[src/rtl/vga_timing_gen.sv]
// Raster timing generator: pixel-enable divider plus horizontal/vertical counters, all outputs registered.
// Define VGA_SYNC_DELAY_EN to delay hsync/vsync by one extra CLK stage so they line up with registered colour.
module vga_timing_gen #(
  parameter int CLK_DIV  = 2,
  parameter int H_ACTIVE = 640,
  parameter int H_FP     = 16,
  parameter int H_SYNC   = 96,
  parameter int H_BP     = 48,
  parameter int V_ACTIVE = 480,
  parameter int V_FP     = 10,
  parameter int V_SYNC   = 2,
  parameter int V_BP     = 33,
  parameter bit SYNC_POL = 1'b0
) (
  input  logic        CLK,
  input  logic        RST,
  output logic [31:0] row,
  output logic [31:0] col,
  output logic        hsync,
  output logic        vsync,
  output logic        active,
  output logic        vnotactive,
  output logic        pix_en,
  output logic        frame_start
);

  localparam int H_TOTAL = H_ACTIVE + H_FP + H_SYNC + H_BP;
  localparam int V_TOTAL = V_ACTIVE + V_FP + V_SYNC + V_BP;
  localparam int DW = (CLK_DIV > 1) ? $clog2(CLK_DIV) : 1;
  localparam int HW = (H_TOTAL > 1) ? $clog2(H_TOTAL) : 1;
  localparam int VW = (V_TOTAL > 1) ? $clog2(V_TOTAL) : 1;

  localparam logic [DW-1:0] DIV_LAST = DW'(CLK_DIV - 1);
  localparam logic [HW-1:0] H_LAST   = HW'(H_TOTAL - 1);
  localparam logic [VW-1:0] V_LAST   = VW'(V_TOTAL - 1);

  // Decode bounds kept at 32 bits: a sync window may end exactly at the total.
  localparam logic [31:0] H_ACT    = 32'(H_ACTIVE);
  localparam logic [31:0] HS_START = 32'(H_ACTIVE + H_FP);
  localparam logic [31:0] HS_END   = 32'(H_ACTIVE + H_FP + H_SYNC);
  localparam logic [31:0] V_ACT    = 32'(V_ACTIVE);
  localparam logic [31:0] VS_START = 32'(V_ACTIVE + V_FP);
  localparam logic [31:0] VS_END   = 32'(V_ACTIVE + V_FP + V_SYNC);

  logic [DW-1:0] divcnt_q, divcnt_d;
  logic [HW-1:0] hcnt_q, hcnt_d;
  logic [VW-1:0] vcnt_q, vcnt_d;
  logic          active_q, active_d;
  logic          vnotactive_q, vnotactive_d;
  logic          hsync_q, hsync_d;
  logic          vsync_q, vsync_d;
  logic          pix_en_q, pix_en_d;
  logic          frame_start_q, frame_start_d;
  logic          advance;
  logic [31:0]   h_ext, v_ext;

  always_comb begin
    // NOTE: every signal assigned here gets a default first so no path can leave it unassigned and infer a latch.
    advance  = (divcnt_q == DIV_LAST);
    divcnt_d = advance ? '0 : divcnt_q + DW'(1);
    hcnt_d   = hcnt_q;
    vcnt_d   = vcnt_q;
    if (advance) begin
      if (hcnt_q == H_LAST) begin
        hcnt_d = '0;
        vcnt_d = (vcnt_q == V_LAST) ? '0 : vcnt_q + VW'(1);
      end else begin
        hcnt_d = hcnt_q + HW'(1);
      end
    end

    // Flags decode the next-state counters so they land on the same edge as row/col.
    h_ext         = 32'(hcnt_d);
    v_ext         = 32'(vcnt_d);
    active_d      = (h_ext < H_ACT) && (v_ext < V_ACT);
    vnotactive_d  = (v_ext >= V_ACT);
    hsync_d       = (h_ext >= HS_START && h_ext < HS_END) ? SYNC_POL : ~SYNC_POL;
    vsync_d       = (v_ext >= VS_START && v_ext < VS_END) ? SYNC_POL : ~SYNC_POL;
    pix_en_d      = advance;
    frame_start_d = advance && (hcnt_q == H_LAST) && (vcnt_q == V_LAST);
  end

  always_ff @(posedge CLK or negedge RST) begin
    if (!RST) begin
      divcnt_q      <= '0;
      hcnt_q        <= '0;
      vcnt_q        <= '0;
      active_q      <= 1'b1;
      vnotactive_q  <= 1'b0;
      hsync_q       <= ~SYNC_POL;
      vsync_q       <= ~SYNC_POL;
      pix_en_q      <= 1'b0;
      frame_start_q <= 1'b0;
    end else begin
      // NOTE: non-blocking assignments so every flop samples pre-edge values regardless of statement order.
      divcnt_q      <= divcnt_d;
      hcnt_q        <= hcnt_d;
      vcnt_q        <= vcnt_d;
      active_q      <= active_d;
      vnotactive_q  <= vnotactive_d;
      hsync_q       <= hsync_d;
      vsync_q       <= vsync_d;
      pix_en_q      <= pix_en_d;
      frame_start_q <= frame_start_d;
    end
  end

`ifdef VGA_SYNC_DELAY_EN
  logic hsync_dly_q, hsync_dly_d;
  logic vsync_dly_q, vsync_dly_d;

  always_comb begin
    hsync_dly_d = hsync_q;
    vsync_dly_d = vsync_q;
  end

  always_ff @(posedge CLK or negedge RST) begin
    if (!RST) begin
      hsync_dly_q <= ~SYNC_POL;
      vsync_dly_q <= ~SYNC_POL;
    end else begin
      hsync_dly_q <= hsync_dly_d;
      vsync_dly_q <= vsync_dly_d;
    end
  end

  assign hsync = hsync_dly_q;
  assign vsync = vsync_dly_q;
`else
  assign hsync = hsync_q;
  assign vsync = vsync_q;
`endif

  assign row         = 32'(vcnt_q);
  assign col         = 32'(hcnt_q);
  assign active      = active_q;
  assign vnotactive  = vnotactive_q;
  assign pix_en      = pix_en_q;
  assign frame_start = frame_start_q;

endmodule

[config.mk]
export PLATFORM = asap7
export DESIGN_NAME = vga_timing_gen
export DESIGN_NICKNAME = d
export VERILOG_FILES = /design/src/rtl/vga_timing_gen.sv
export SDC_FILE = /design/constraint.sdc
export NUM_CORES = 1
export LEC_CHECK = 0
export BUFFER_PORTS_ARGS = -buffer_cell BUFx2_ASAP7_75t_R
export CAP_MARGIN = 10
export CORE_ASPECT_RATIO = 1.75
export CORE_MARGIN = 1.5
export CORE_UTILIZATION = 53
export CORNER = TC
export CTS_BUF_LIST = BUFx16f_ASAP7_75t_R
export DETAILED_ROUTE_END_ITERATION = 16
export PLACE_DENSITY = 0.93
export REMOVE_ABC_BUFFERS = 1
export SLEW_MARGIN = 20
export SYNTH_ARGS = -nofsm -noshare
export SYNTH_HDL_FRONTEND = slang
export SYNTH_SLANG_ARGS = --single-unit
[constraint.sdc]
# times in ps, capacitances in fF
create_clock -name CLK -period 550 [get_ports CLK]
set_clock_uncertainty 10 [all_clocks]
set_input_delay 55 -clock CLK [delete_from_list [all_inputs] [get_ports CLK]]
set_output_delay 55 -clock CLK [all_outputs]
set_load 0.5 [all_outputs]
==> results of run 1 <==
-- routing by layer --
metal / wire length (um) / vias up
M6: 0 / 0
M4: 76 / 35
M2: 113 / 784
M7: 0 / -
M5: 26 / 0
M3: 216 / 147
M1: - / 558
-- state kept, by name, summed over array words and instances, names as in the netlist --
signal and count:
hcnt_q 10, vsync 1, pix_en 1, vcnt_q 10
active 1, advance 1, frame_start 1, vnotactive 1
hsync 1
-- cell families after synthesis --
| group | share of synthesized area (%) |
|---|---|
| and+or+nand+nor | 20.2 |
| buffers and inverters | 20.9 |
| AOI/OAI and AO/OA | 4.88 |
| DFF | 45.1 |
| xor gates and xnor gates | 8.54 |
| other | 0.385 |
-- Yosys cell counts --
| cell type | count | area (um^2) |
|---|---|---|
| AND2x2_ASAP7_75t_R | 8 | 0.700 |
| AND3x1_ASAP7_75t_R | 3 | 0.262 |
| AND4x1_ASAP7_75t_R | 2 | 0.204 |
| AND5x1_ASAP7_75t_R | 2 | 0.233 |
| AO21x1_ASAP7_75t_R | 6 | 0.525 |
| AOI21x1_ASAP7_75t_R | 2 | 0.233 |
| BUFx2_ASAP7_75t_R | 44 | 3.21 |
| DFFASRHQNx1_ASAP7_75t_R | 27 | 10.2 |
| INVx1_ASAP7_75t_R | 35 | 1.53 |
| NAND2x1_ASAP7_75t_R | 5 | 0.437 |
| NAND3x1_ASAP7_75t_R | 1 | 0.160 |
| NOR2x1_ASAP7_75t_R | 5 | 0.437 |
| OA211x2_ASAP7_75t_R | 1 | 0.117 |
| OAI21x1_ASAP7_75t_R | 2 | 0.233 |
| OR2x2_ASAP7_75t_R | 1 | 0.0875 |
| OR3x1_ASAP7_75t_R | 10 | 0.875 |
| OR4x1_ASAP7_75t_R | 6 | 0.612 |
| OR5x1_ASAP7_75t_R | 5 | 0.583 |
| TIEHIx1_ASAP7_75t_R | 1 | 0.0437 |
| TIELOx1_ASAP7_75t_R | 1 | 0.0437 |
| XNOR2x1_ASAP7_75t_R | 1 | 0.175 |
| XNOR2x2_ASAP7_75t_R | 10 | 1.60 |
| XOR2x2_ASAP7_75t_R | 1 | 0.160 |
-- through the flow --
stage / util [%] / instances / setup slack (ps) / hold WS (ps)
after CTS: 66.4 / 297 / 172 / 28.1
final: 66.4 / 297 / 172 / 25.6
after detailed placement: 63.9 / 293 / 175 / 47.6
after floorplan: - / 204 / 188 / 18.3
after global routing: 66.4 / 297 / 165 / 30.2
after global placement: 63.9 / 293 / 181 / 44.8
-- cells in the final DEF (no fill, tap or decap) --
master,netlist,final
INVx1_ASAP7_75t_R,35,36
TIELOx1_ASAP7_75t_R,1,44
OR3x1_ASAP7_75t_R,10,10
OA211x2_ASAP7_75t_R,1,1
TIEHIx1_ASAP7_75t_R,1,27
AOI21x1_ASAP7_75t_R,2,2
NOR2x1_ASAP7_75t_R,5,5
AO21x1_ASAP7_75t_R,6,6
XOR2x2_ASAP7_75t_R,1,1
OAI21x1_ASAP7_75t_R,2,2
AND4x1_ASAP7_75t_R,2,2
XNOR2x2_ASAP7_75t_R,10,10
XNOR2x1_ASAP7_75t_R,1,1
AND2x2_ASAP7_75t_R,8,8
NAND2x1_ASAP7_75t_R,5,5
BUFx2_ASAP7_75t_R,44,27
AND5x1_ASAP7_75t_R,2,2
OR2x2_ASAP7_75t_R,1,1
NAND3x1_ASAP7_75t_R,1,1
AND3x1_ASAP7_75t_R,3,3
OR4x1_ASAP7_75t_R,6,6
BUFx16f_ASAP7_75t_R,0,3
OR5x1_ASAP7_75t_R,5,5
DFFASRHQNx1_ASAP7_75t_R,27,27
-- worst reg2reg max path, delay by kind of cell (launching register included) --
kind / cells / stage delay, ps
flip-flops: 1 / 75
XOR/XNOR: 1 / 27
AND/OR/NAND/NOR: 5 / 261
-- final cells by class --
cell class	count	share of cell area (%)
Sequential cell	27	37.5
Tie cell	71	11.4
Timing Repair Buffer	27	7.21
Clock inverter	1	0.160
Inverter	35	5.61
Multi-Input combinational cell	71	28.0
Tap cell	62	6.62
Clock buffer	3	3.53
-- power by group through the flow --
stage / Combinational [mW] / Sequential, mW / Clock (mW)
4_1_cts: 0.00347 / 0.0360 / 0.0582
5_1_grt: 0.00467 / 0.0359 / 0.0603
3_5_place_dp: 0.00347 / 0.0367 / 0
3_3_place_gp: 0.00344 / 0.0367 / 0
6_report: 0.00393 / 0.0360 / 0.0582
2_1_floorplan: 0.00224 / 0.0367 / 0
-- how the worst max path moves through the flow --
stage / startpoint / endpoint / slack (ps)
after CTS: advance / vsync / 172
after detailed placement: advance / vsync / 175
after global routing: advance / vsync / 165
after global placement: advance / vsync / 181
final: advance / vsync / 172
after floorplan: advance / vsync / 188
==> results.rst, run 1 <==
.. list-table::
   :header-rows: 1

   * - Metric
     - Value
   * - Outcome
     - finished clean
   * - Slew headroom
     - 63.3%
   * - Clock-pin slew reported for the worst setup and hold paths after clock tree synthesis
     - 12 ps
   * - Layer with the highest usage
     - M3
   * - Pin count of the biggest net entering global routing
     - 28
   * - Number of register bits inferred by synthesis
     - 27
   * - Cell family with the largest share of critical-path delay
     - simple AND/OR/NAND/NOR gates
   * - Sequential power share
     - 36.7%
   * - Internal cell power
     - 74.2 uW
   * - Worst VDD drop
     - 2.60 mV
   * - Highest cell delay on the worst timing path
     - 75 ps
   * - Final setup violation count
     - 0
   * - Number of cells on the critical path
     - 6
   * - Final ANT Viol Nets
     - 0
   * - Weighted congestion at the end of routability-driven global placement
     - 0.537
   * - Placeable core region
     - 41.1 um^2
   * - Yosys cell types
     - 23
   * - DIE HEIGHT
     - 11.7 um
   * - Detailed Route WL
     - 432 um
   * - Number of cell instances on the worst register-to-register path
     - 6
   * - Most Frequent Cell on Critical Path
     - OR5x1_ASAP7_75t_R
   * - Post-DP HPWL
     - 362 um
   * - Type of origin of the critical path
     - flip-flop
   * - Arrival @ worst endpoint
     - 400 ps
   * - Vias in the first global route
     - 1517
   * - CP Capture Type
     - flip-flop
   * - M3 track demand over resource in global routing
     - 12.4%
   * - Post-synthesis instance total
     - 179
   * - Die X
     - 7.95 um
   * - # DRC
     - 0
   * - M2 GRT Util
     - 10.6%
   * - Final hold violation count
     - 0
   * - Final #Nets
     - 238
   * - Unrepaired setup endpoints after global routing
     - false
   * - Insertion delay to the later sink of the worst-skew pair
     - 37 ps
   * - H-tree levels
     - 1
   * - Reg2reg setup slack
     - 172 ps
   * - Max clock buf depth
     - 2
   * - Number of buffers added by the clock tree synthesis step
     - 3
   * - Cts-stage hold buffer count
     - 0
   * - Period Utilization, post-route
     - 68.7%
   * - Crit-path slowest cell
     - DFFASRHQNx1_ASAP7_75t_R
   * - Relative contribution of the clock network to total power
     - 59.3%
   * - GR M4 Demand/Resource
     - 3.34%
   * - Post-CTS Setup Inserts
     - 0
   * - Minimum clock period after layout
     - 378 ps
   * - Initial core utilization
     - 55.2%
   * - Required time reported for the critical path endpoint
     - 572 ps
   * - Max-cap check violation count
     - 0
   * - First-pass DRT Iterations
     - 2
   * - Part of the power in combinational logic
     - 4.0%
   * - Net switching power
     - 23.8 uW
   * - Switching power share of the total
     - 24.3%
   * - Area growth syn-to-layout
     - 20.2%
   * - Number of vias per cell
     - 5.13
   * - Post-Route Setup TNS
     - 0 ps
   * - Vias after detailed routing
     - 1524
   * - Average instance area after synthesis
     - 0.127 um^2
   * - Floorplan die area
     - 92.6 um^2
   * - Tightest Hold Check Type
     - primary input to asynchronous set/reset pin
   * - DRC violation total after the first TritonRoute iteration
     - 32
   * - Clock tree from TritonCTS
     - done
   * - Total congestion overflow
     - 0
   * - Pwr/cell area
     - 3590 mW/mm^2
   * - Fraction of final layout cells sized beyond drive strength 1
     - 21.7%
   * - Total standard cell area after synthesis
     - 22.7 um^2
   * - Rows
     - 31
   * - Total of fill cells in the finished design
     - 235
   * - F_max
     - 2650 MHz
   * - First-pass GRT wire length
     - 690 um
   * - Overall routing resource usage
     - 5.85%
   * - Final design instance area without fill
     - 27.3 um^2
   * - Count of instances resized after the clock tree is built
     - 0
   * - Critical path fanouts, max
     - 5
   * - Area occupied by registers
     - 10.2 um^2
   * - Measured slew at the worst slew-check pin
     - 118 ps
   * - Fraction of the yosys area taken by sequential cells
     - 45.1%
   * - Synthesis warning total
     - 1
   * - Crit path kind
     - flip-flop to flip-flop
   * - Placement-stage cell area
     - 26.3 um^2
   * - Buffer type at the clock tree root
     - BUFx16f_ASAP7_75t_R
   * - Critical path cell sequence
     - OR4x1 -> OR5x1 -> OR4x1 -> XNOR2x1 -> OR5x1 -> OR5x1
   * - Crit path buffers/inverters
     - 0
   * - Reg-to-reg endpoint
     - vsync
   * - Worst flop-to-flop path startpoint
     - advance
   * - Area occupied by multi-input gates
     - 7.64 um^2
   * - I/O pin count
     - 72
   * - Wire length per cell after detailed routing
     - 1.45 um
   * - Count of final max-slew check failures
     - 0
   * - Number of clock sinks
     - 27
   * - N_diodes
     - 0
   * - Total power of the final layout
     - 98.1 uW
   * - Count of port buffers added during placement
     - 27
   * - Leak Pwr
     - 20.4 nW
(Power assumes the default switching activity.)
==> run 2: changes to the inputs <==
- ABC_AREA: default -> 1
- CORE_UTILIZATION: 53 -> 47
- PLACE_DENSITY: 0.93 -> 0.85
- clock period: 550 -> 310 ps (I/O delays scaled with it)
==> results.rst, run 2 <==
.. list-table::
   :header-rows: 1

   * - Metric
     - Value
   * - Wire length per cell after detailed routing
     - 1.40 um (was 1.45 um)
   * - Rows
     - 37 (was 31)
   * - Worst VDD drop
     - 5.11 mV (was 2.60 mV)
   * - Final ANT Viol Nets
     - 0 (unchanged)
   * - Unrepaired setup endpoints after global routing
     - false (unchanged)
   * - Floorplan die area
     - 117 um^2 (was 92.6 um^2)
   * - Sequential power share
     - 36.6% (was 36.7%)
   * - Part of the power in combinational logic
     - 3.9% (was 4.0%)
   * - Average instance area after synthesis
     - 0.124 um^2 (was 0.127 um^2)
   * - Number of cells on the critical path
     - 8 (was 6)
   * - I/O pin count
     - 72 (unchanged)
   * - Cell family with the largest share of critical-path delay
     - simple AND/OR/NAND/NOR gates (unchanged)
   * - Library cell with the highest instance count after synthesis
     - BUFx2_ASAP7_75t_R (unchanged)
   * - Vias after detailed routing
     - 1766 (was 1524)
   * - Insertion delay to the later sink of the worst-skew pair
     - 37 ps (about the same)
   * - Final hold violation count
     - 0 (unchanged)
   * - Type of origin of the critical path
     - flip-flop (unchanged)
   * - Arrival @ worst endpoint
     - 309 ps (was 400 ps)
   * - Top FF cell, synth
     - DFFASRHQNx1_ASAP7_75t_R (unchanged)
   * - F_max
     - 3330 MHz (was 2650 MHz)
   * - Period Utilization, post-route
     - 96.9% (was 68.7%)
   * - Buffer type at the clock tree root
     - BUFx16f_ASAP7_75t_R (unchanged)
   * - Switching power share of the total
     - 24.4% (was 24.3%)
   * - Number of buffers added by the clock tree synthesis step
     - 3 (unchanged)
   * - Area occupied by multi-input gates
     - 12.6 um^2 (was 7.64 um^2)
   * - DRC violation total after the first TritonRoute iteration
     - 25 (was 32)
   * - Number of vias per cell
     - 4.79 (was 5.13)
   * - Util after Layout
     - 58.8% (was 66.4%)
   * - Outcome
     - finished clean (unchanged)
   * - Slew headroom
     - 61.3% (was 63.3%)
   * - CP Capture Type
     - flip-flop (unchanged)
   * - Net switching power
     - 42.6 uW (was 23.8 uW)
   * - Cell taking the most area after synthesis
     - DFFASRHQNx1_ASAP7_75t_R (unchanged)
   * - Total of fill cells in the finished design
     - 340 (was 235)
   * - Largest registers
     - hcnt_q (10), vcnt_q (10) (unchanged)
   * - Placement-stage cell area
     - 32.8 um^2 (was 26.3 um^2)
   * - Overall routing resource usage
     - 5.50% (was 5.85%)
   * - Top library cells by usage in the layout, fill and taps aside
     - 44 x TIELOx1_ASAP7_75t_R, 31 x INVx1_ASAP7_75t_R, 27 x DFFASRHQNx1_ASAP7_75t_R, 27 x TIEHIx1_ASAP7_75t_R, 27 x BUFx2_ASAP7_75t_R (was 44 x TIELOx1_ASAP7_75t_R, 36 x INVx1_ASAP7_75t_R, 27 x DFFASRHQNx1_ASAP7_75t_R, 27 x TIEHIx1_ASAP7_75t_R, 27 x BUFx2_ASAP7_75t_R)
   * - Internal cell power
     - 132 uW (was 74.2 uW)
   * - Post-synthesis instance total
     - 226 (was 179)
   * - Number of register bits inferred by synthesis
     - 27 (unchanged)
   * - # DRC
     - 0 (unchanged)
   * - First-pass GRT wire length
     - 836 um (was 690 um)
   * - Relative contribution of the clock network to total power
     - 59.5% (was 59.3%)
   * - Area occupied by registers
     - 10.2 um^2 (unchanged)
   * - Crit path kind
     - flip-flop to flip-flop (unchanged)
   * - Highest cell delay on the worst timing path
     - 76 ps (was 75 ps)
   * - Placeable core region
     - 58.3 um^2 (was 41.1 um^2)
   * - Final design instance area without fill
     - 34.2 um^2 (was 27.3 um^2)
   * - Ys async rst share
     - 100% (unchanged)
   * - Number of clock sinks
     - 27 (unchanged)
   * - Final #Nets
     - 298 (was 238)
   * - H-tree levels
     - 1 (unchanged)
   * - Number of cell instances on the worst register-to-register path
     - 8 (was 6)
   * - Most common cell after layout, fill and taps aside
     - TIELOx1_ASAP7_75t_R (unchanged)
   * - Post-Route Setup TNS
     - 0 ps (unchanged)
   * - Crit path buffers/inverters
     - 1 (was 0)
   * - Minimum clock period after layout
     - 300 ps (was 378 ps)
   * - Count of final max-slew check failures
     - 0 (unchanged)
   * - Most Frequent Cell on Critical Path
     - NOR2x2_ASAP7_75t_R (was OR5x1_ASAP7_75t_R)
   * - Cts-stage hold buffer count
     - 0 (unchanged)
   * - Detailed Route WL
     - 517 um (was 432 um)
   * - Critical path cell sequence
     - NOR2x2 -> NAND3x2 -> NOR2x2 -> BUFx6f -> OAI21x1 -> AND2x2 -> NOR3x1 -> NAND2x1 (was OR4x1 -> OR5x1 -> OR4x1 -> XNOR2x1 -> OR5x1 -> OR5x1)
   * - Fraction of the yosys area taken by sequential cells
     - 36.4% (was 45.1%)
   * - Yosys cell types
     - 27 (was 23)
   * - First-pass DRT Iterations
     - 3 (was 2)
   * - Leak Pwr
     - 27.2 nW (was 20.4 nW)
   * - Clock-pin slew reported for the worst setup and hold paths after clock tree synthesis
     - 12 ps (about the same)
   * - Critical path fanouts, max
     - 8 (was 5)
   * - Crit-path slowest cell
     - DFFASRHQNx1_ASAP7_75t_R (unchanged)
   * - Pwr/cell area
     - 5090 mW/mm^2 (was 3590 mW/mm^2)
   * - Initial core utilization
     - 48.2% (was 55.2%)
   * - Pin count of the biggest net entering global routing
     - 28 (unchanged)
   * - Required time reported for the critical path endpoint
     - 319 ps (was 572 ps)
   * - Fraction of final layout cells sized beyond drive strength 1
     - 27.1% (was 21.7%)
   * - Area growth syn-to-layout
     - 21.8% (was 20.2%)
   * - DIE HEIGHT
     - 13.2 um (was 11.7 um)
   * - Vias in the first global route
     - 1799 (was 1517)
   * - Post-DP HPWL
     - 460 um (was 362 um)
   * - Die X
     - 8.84 um (was 7.95 um)
   * - Synthesis warning total
     - 1 (unchanged)
   * - Weighted congestion at the end of routability-driven global placement
     - 0.519 (was 0.537)
   * - Max clock buf depth
     - 2 (unchanged)
   * - Total power of the final layout
     - 174 uW (was 98.1 uW)
   * - Tightest Hold Check Type
     - primary input to asynchronous set/reset pin (unchanged)
   * - N_diodes
     - 0 (unchanged)
   * - Worst Hold Slack
     - 1.71 ps (was 25.6 ps)
   * - Most instantiated cells after synthesis
     - 44 x BUFx2_ASAP7_75t_R, 30 x INVx1_ASAP7_75t_R, 27 x DFFASRHQNx1_ASAP7_75t_R (was 44 x BUFx2_ASAP7_75t_R, 35 x INVx1_ASAP7_75t_R, 27 x DFFASRHQNx1_ASAP7_75t_R)
   * - Total congestion overflow
     - 0 (unchanged)
   * - Proportion of netlist area held by the largest area contributor
     - 36.4% (was 45.1%)
   * - Max-cap check violation count
     - 0 (unchanged)
   * - Clock tree from TritonCTS
     - done (unchanged)
   * - Final setup violation count
     - 0 (unchanged)
   * - Total standard cell area after synthesis
     - 28.1 um^2 (was 22.7 um^2)
   * - Count of port buffers added during placement
     - 27 (unchanged)
   * - Most area-consuming cells after synthesis
     - DFFASRHQNx1_ASAP7_75t_R 36%, BUFx2_ASAP7_75t_R 11%, NAND2x1_ASAP7_75t_R 8.1%, NOR2x1_ASAP7_75t_R 7.8%, INVx1_ASAP7_75t_R 4.7% (was DFFASRHQNx1_ASAP7_75t_R 45%, BUFx2_ASAP7_75t_R 14%, XNOR2x2_ASAP7_75t_R 7.1%, INVx1_ASAP7_75t_R 6.7%, OR3x1_ASAP7_75t_R 3.9%)
   * - Measured slew at the worst slew-check pin
     - 124 ps (was 118 ps)
run 2: path summary, 6_finish.rpt:
path                            from           to  slack (ps)
max                        hcnt_q[0]        vsync          10
min                              RST  frame_start           2
max reg2reg                hcnt_q[0]        vsync          10
min reg2reg                vcnt_q[0]    vcnt_q[0]          69
max in group asynchronous        RST        hsync         230
min in group CLK           vcnt_q[0]    vcnt_q[0]          69
run 2: cell families (layout without fill, tap and decap cells):
| group | count (synthesis) | in the layout | synth area share [%] |
|---|---|---|---|
| xor+xnor | 7 | 7 | 4.00 |
| compound gates | 19 | 19 | 7.37 |
| simple gates | 87 | 87 | 33.2 |
| other cells | 2 | 71 | 0.311 |
| buf+inv | 84 | 84 | 18.7 |
| flops | 27 | 27 | 36.4 |
run 2: layer usage:
metal  vias up  global-route usage (%)  wire (um)
M1         699                       -          -
M2         931                    9.70        161
M3         106                    12.5        280
M4          30                    2.50         54
M5           0                    1.77         21
M6           0                       0          0
M7           -                       0          0
run 2: final cells by class:
cell class	count	area share, %
Clock buffer	3	2.81
Sequential cell	27	29.9
Tap cell	74	6.30
Tie cell	71	9.07
Multi-Input combinational cell	113	36.8
Timing Repair Buffer	41	9.50
Inverter	39	5.54
Clock inverter	1	0.128
run 2: repair_timing:
| action | CTS | global route |
|---|---|---|
| resized for setup | 0 | 1 |
| setup buffers | 0 | 3 |
| endpoints found under the setup margin | 0 | 2 |
run 2: through the flow:
step	setup WS (ps)	cells
floorplan	19.9	250
global placement	13.7	362
detailed placement	6.69	362
CTS	8.08	366
global route	0.324	369
finish	9.55	369
run 2: power groups by stage:
stage | logic [mW] | clock network (mW) | registers (mW)
after floorplan | 0.00398 | 0 | 0.0650
final | 0.00687 | 0.104 | 0.0638
after detailed placement | 0.00621 | 0 | 0.0650
after global placement | 0.00615 | 0 | 0.0650
after CTS | 0.00621 | 0.104 | 0.0638
after global routing | 0.00821 | 0.107 | 0.0637
==> run 3: changes to the inputs <==
- CTS_BUF_LIST: BUFx16f_ASAP7_75t_R -> default
==> results.rst, run 3 (synthesis results as in run 2) <==
.. list-table::
   :header-rows: 1

   * - Metric
     - Value
   * - Initial core utilization
     - 48.2% (unchanged)
   * - Floorplan die area
     - 117 um^2 (unchanged)
   * - First-pass DRT Iterations
     - 3 (unchanged)
   * - Total congestion overflow
     - 0 (unchanged)
   * - Vias after detailed routing
     - 1827 (was 1766)
   * - Highest cell delay on the worst timing path
     - 85 ps (was 76 ps)
   * - Area growth syn-to-layout
     - 21.6% (was 21.8%)
   * - Final hold violation count
     - 0 (unchanged)
   * - Clock tree from TritonCTS
     - done (unchanged)
   * - DIE HEIGHT
     - 13.2 um (unchanged)
   * - Tightest Hold Check Type
     - primary input to asynchronous set/reset pin (unchanged)
   * - Placeable core region
     - 58.3 um^2 (unchanged)
   * - Final setup violation count
     - 0 (unchanged)
   * - Buffer type at the clock tree root
     - BUFx2_ASAP7_75t_R (was BUFx16f_ASAP7_75t_R)
   * - Max-cap check violation count
     - 0 (unchanged)
   * - Vias in the first global route
     - 1831 (was 1799)
   * - Switching power share of the total
     - 32.4% (was 24.4%)
   * - Cell family with the largest share of critical-path delay
     - simple AND/OR/NAND/NOR gates (unchanged)
   * - Crit path kind
     - flip-flop to flip-flop (unchanged)
   * - Insertion delay to the later sink of the worst-skew pair
     - 51 ps (was 37 ps)
   * - First-pass GRT wire length
     - 840 um (was 836 um)
   * - Post-Route Setup TNS
     - 0 ps (unchanged)
   * - Crit-path slowest cell
     - DFFASRHQNx1_ASAP7_75t_R (unchanged)
   * - Area occupied by registers
     - 10.2 um^2 (unchanged)
   * - Worst VDD drop
     - 2.15 mV (was 5.11 mV)
   * - Clock-pin slew reported for the worst setup and hold paths after clock tree synthesis
     - 44 ps (was 12 ps)
   * - Max clock buf depth
     - 2 (unchanged)
   * - Most common cell after layout, fill and taps aside
     - TIELOx1_ASAP7_75t_R (unchanged)
   * - Post-DP HPWL
     - 460 um (unchanged)
   * - Leak Pwr
     - 27.1 nW (was 27.2 nW)
   * - Rows
     - 37 (unchanged)
   * - Outcome
     - finished clean (unchanged)
   * - Area occupied by multi-input gates
     - 12.6 um^2 (unchanged)
   * - Die X
     - 8.84 um (unchanged)
   * - Final #Nets
     - 306 (was 298)
   * - Critical path cell sequence
     - NOR2x2 -> NAND3x2 -> INVx2 -> NAND3x1 -> NAND2x1 -> NAND3x1 -> NOR2x1 -> NAND2x1 (was NOR2x2 -> NAND3x2 -> NOR2x2 -> BUFx6f -> OAI21x1 -> AND2x2 -> NOR3x1 -> NAND2x1)
   * - Relative contribution of the clock network to total power
     - 38.0% (was 59.5%)
   * - Pin count of the biggest net entering global routing
     - 24 (was 28)
   * - Minimum clock period after layout
     - 299 ps (was 300 ps)
   * - Crit path buffers/inverters
     - 1 (unchanged)
   * - Part of the power in combinational logic
     - 6.7% (was 3.9%)
   * - F_max
     - 3340 MHz (was 3330 MHz)
   * - Detailed Route WL
     - 530 um (was 517 um)
   * - Critical path fanouts, max
     - 5 (was 8)
   * - DRC violation total after the first TritonRoute iteration
     - 23 (was 25)
   * - Type of origin of the critical path
     - flip-flop (unchanged)
   * - Required time reported for the critical path endpoint
     - 335 ps (was 319 ps)
   * - Number of clock sinks
     - 27 (unchanged)
   * - CP Capture Type
     - flip-flop (unchanged)
   * - H-tree levels
     - 1 (unchanged)
   * - Worst flop-to-flop path startpoint
     - hcnt_q[0] (unchanged)
   * - Number of vias per cell
     - 4.85 (was 4.79)
   * - Number of buffers added by the clock tree synthesis step
     - 3 (unchanged)
   * - Net switching power
     - 36.6 uW (was 42.6 uW)
   * - Fraction of final layout cells sized beyond drive strength 1
     - 29.4% (was 27.1%)
   * - Crit path launch
     - hcnt_q[0] (unchanged)
   * - Period Utilization, post-route
     - 96.6% (was 96.9%)
   * - Largest registers
     - hcnt_q (10), vcnt_q (10) (unchanged)
   * - Count of final max-slew check failures
     - 0 (unchanged)
   * - Final ANT Viol Nets
     - 0 (unchanged)
   * - I/O pin count
     - 72 (unchanged)
   * - Weighted congestion at the end of routability-driven global placement
     - 0.519 (unchanged)
   * - Util after Layout
     - 58.7% (was 58.8%)
   * - Top library cells by usage in the layout, fill and taps aside
     - 44 x TIELOx1_ASAP7_75t_R, 34 x BUFx2_ASAP7_75t_R, 30 x INVx1_ASAP7_75t_R, 27 x DFFASRHQNx1_ASAP7_75t_R, 27 x TIEHIx1_ASAP7_75t_R (was 44 x TIELOx1_ASAP7_75t_R, 31 x INVx1_ASAP7_75t_R, 27 x DFFASRHQNx1_ASAP7_75t_R, 27 x TIEHIx1_ASAP7_75t_R, 27 x BUFx2_ASAP7_75t_R)
   * - Overall routing resource usage
     - 5.52% (was 5.50%)
   * - Slew headroom
     - 64.4% (was 61.3%)
   * - Measured slew at the worst slew-check pin
     - 114 ps (was 124 ps)
   * - # DRC
     - 0 (unchanged)
   * - Internal cell power
     - 76.4 uW (was 132 uW)
   * - Unrepaired setup endpoints after global routing
     - false (unchanged)
   * - Arrival @ worst endpoint
     - 324 ps (was 309 ps)
   * - Wire length per cell after detailed routing
     - 1.41 um (was 1.40 um)
   * - Count of port buffers added during placement
     - 27 (unchanged)
   * - Sequential power share
     - 55.3% (was 36.6%)
   * - Worst Hold Slack
     - 6.66 ps (was 1.71 ps)
   * - Pwr/cell area
     - 3310 mW/mm^2 (was 5090 mW/mm^2)
   * - Total of fill cells in the finished design
     - 349 (was 340)
   * - N_diodes
     - 0 (unchanged)
[run 3: worst paths after layout]
kind,to,slack [ps],cells past startpoint
min,vnotactive,7,3
min in group CLK,vcnt_q[0],66,2
max in group asynchronous,hcnt_q[7],212,4
min reg2reg,vcnt_q[0],66,2
max reg2reg,hsync,11,8
max,hsync,11,8
[run 3: worst register-to-register path, delay by kind of cell (launching register included)]
family | cells | stage delay, ps
flops | 1 | 85
simple gates | 7 | 166
buf+inv | 1 | 22
[run 3: layer usage]
layer	vias to the layer above	part of all wire, %	wire length (um)	GRT usage (%)
M1	714	-	-	-
M2	972	32	169	9.95
M3	111	54	287	12.6
M4	30	9.6	51	2.32
M5	0	4.0	21	1.66
M6	0	0	0	0
M7	-	0	0	0
[run 3: repair_timing]
action	CTS	global route
hold buffers	3	0
setup buffers	0	8
setup endpoints to repair	0	3
resized for setup	0	1
hold endpoints to repair	25	0
[run 3: cell type report]
| type | count | area share (%) |
|---|---|---|
| Tap cell | 74 | 6.31 |
| Timing Repair Buffer | 49 | 11.4 |
| Clock buffer | 4 | 0.853 |
| Inverter | 39 | 5.55 |
| Tie cell | 71 | 9.09 |
| Sequential cell | 27 | 29.9 |
| Multi-Input combinational cell | 113 | 36.8 |
[run 3: per-stage QoR]
stage / worst slack, ps / std cells / cell area (um^2) / power, mW
global placement: 13.7 / 362 / 32.8 / 0.0712
CTS: 0.0109 / 369 / 33.4 / 0.113
finish: 10.7 / 377 / 34.2 / 0.113
detailed placement: 6.69 / 362 / 32.8 / 0.0712
floorplan: 19.9 / 250 / 27.8 / 0.0690
global route: 0.797 / 377 / 34.2 / 0.118
[run 3: power by group through the flow]
stage               clock network, mW  logic (mW)  registers [mW]
floorplan                           0     0.00398          0.0650
global placement                    0     0.00615          0.0650
detailed placement                  0     0.00621          0.0650
CTS                            0.0433     0.00690          0.0625
global route                   0.0463     0.00897          0.0625
finish                         0.0430     0.00760          0.0625
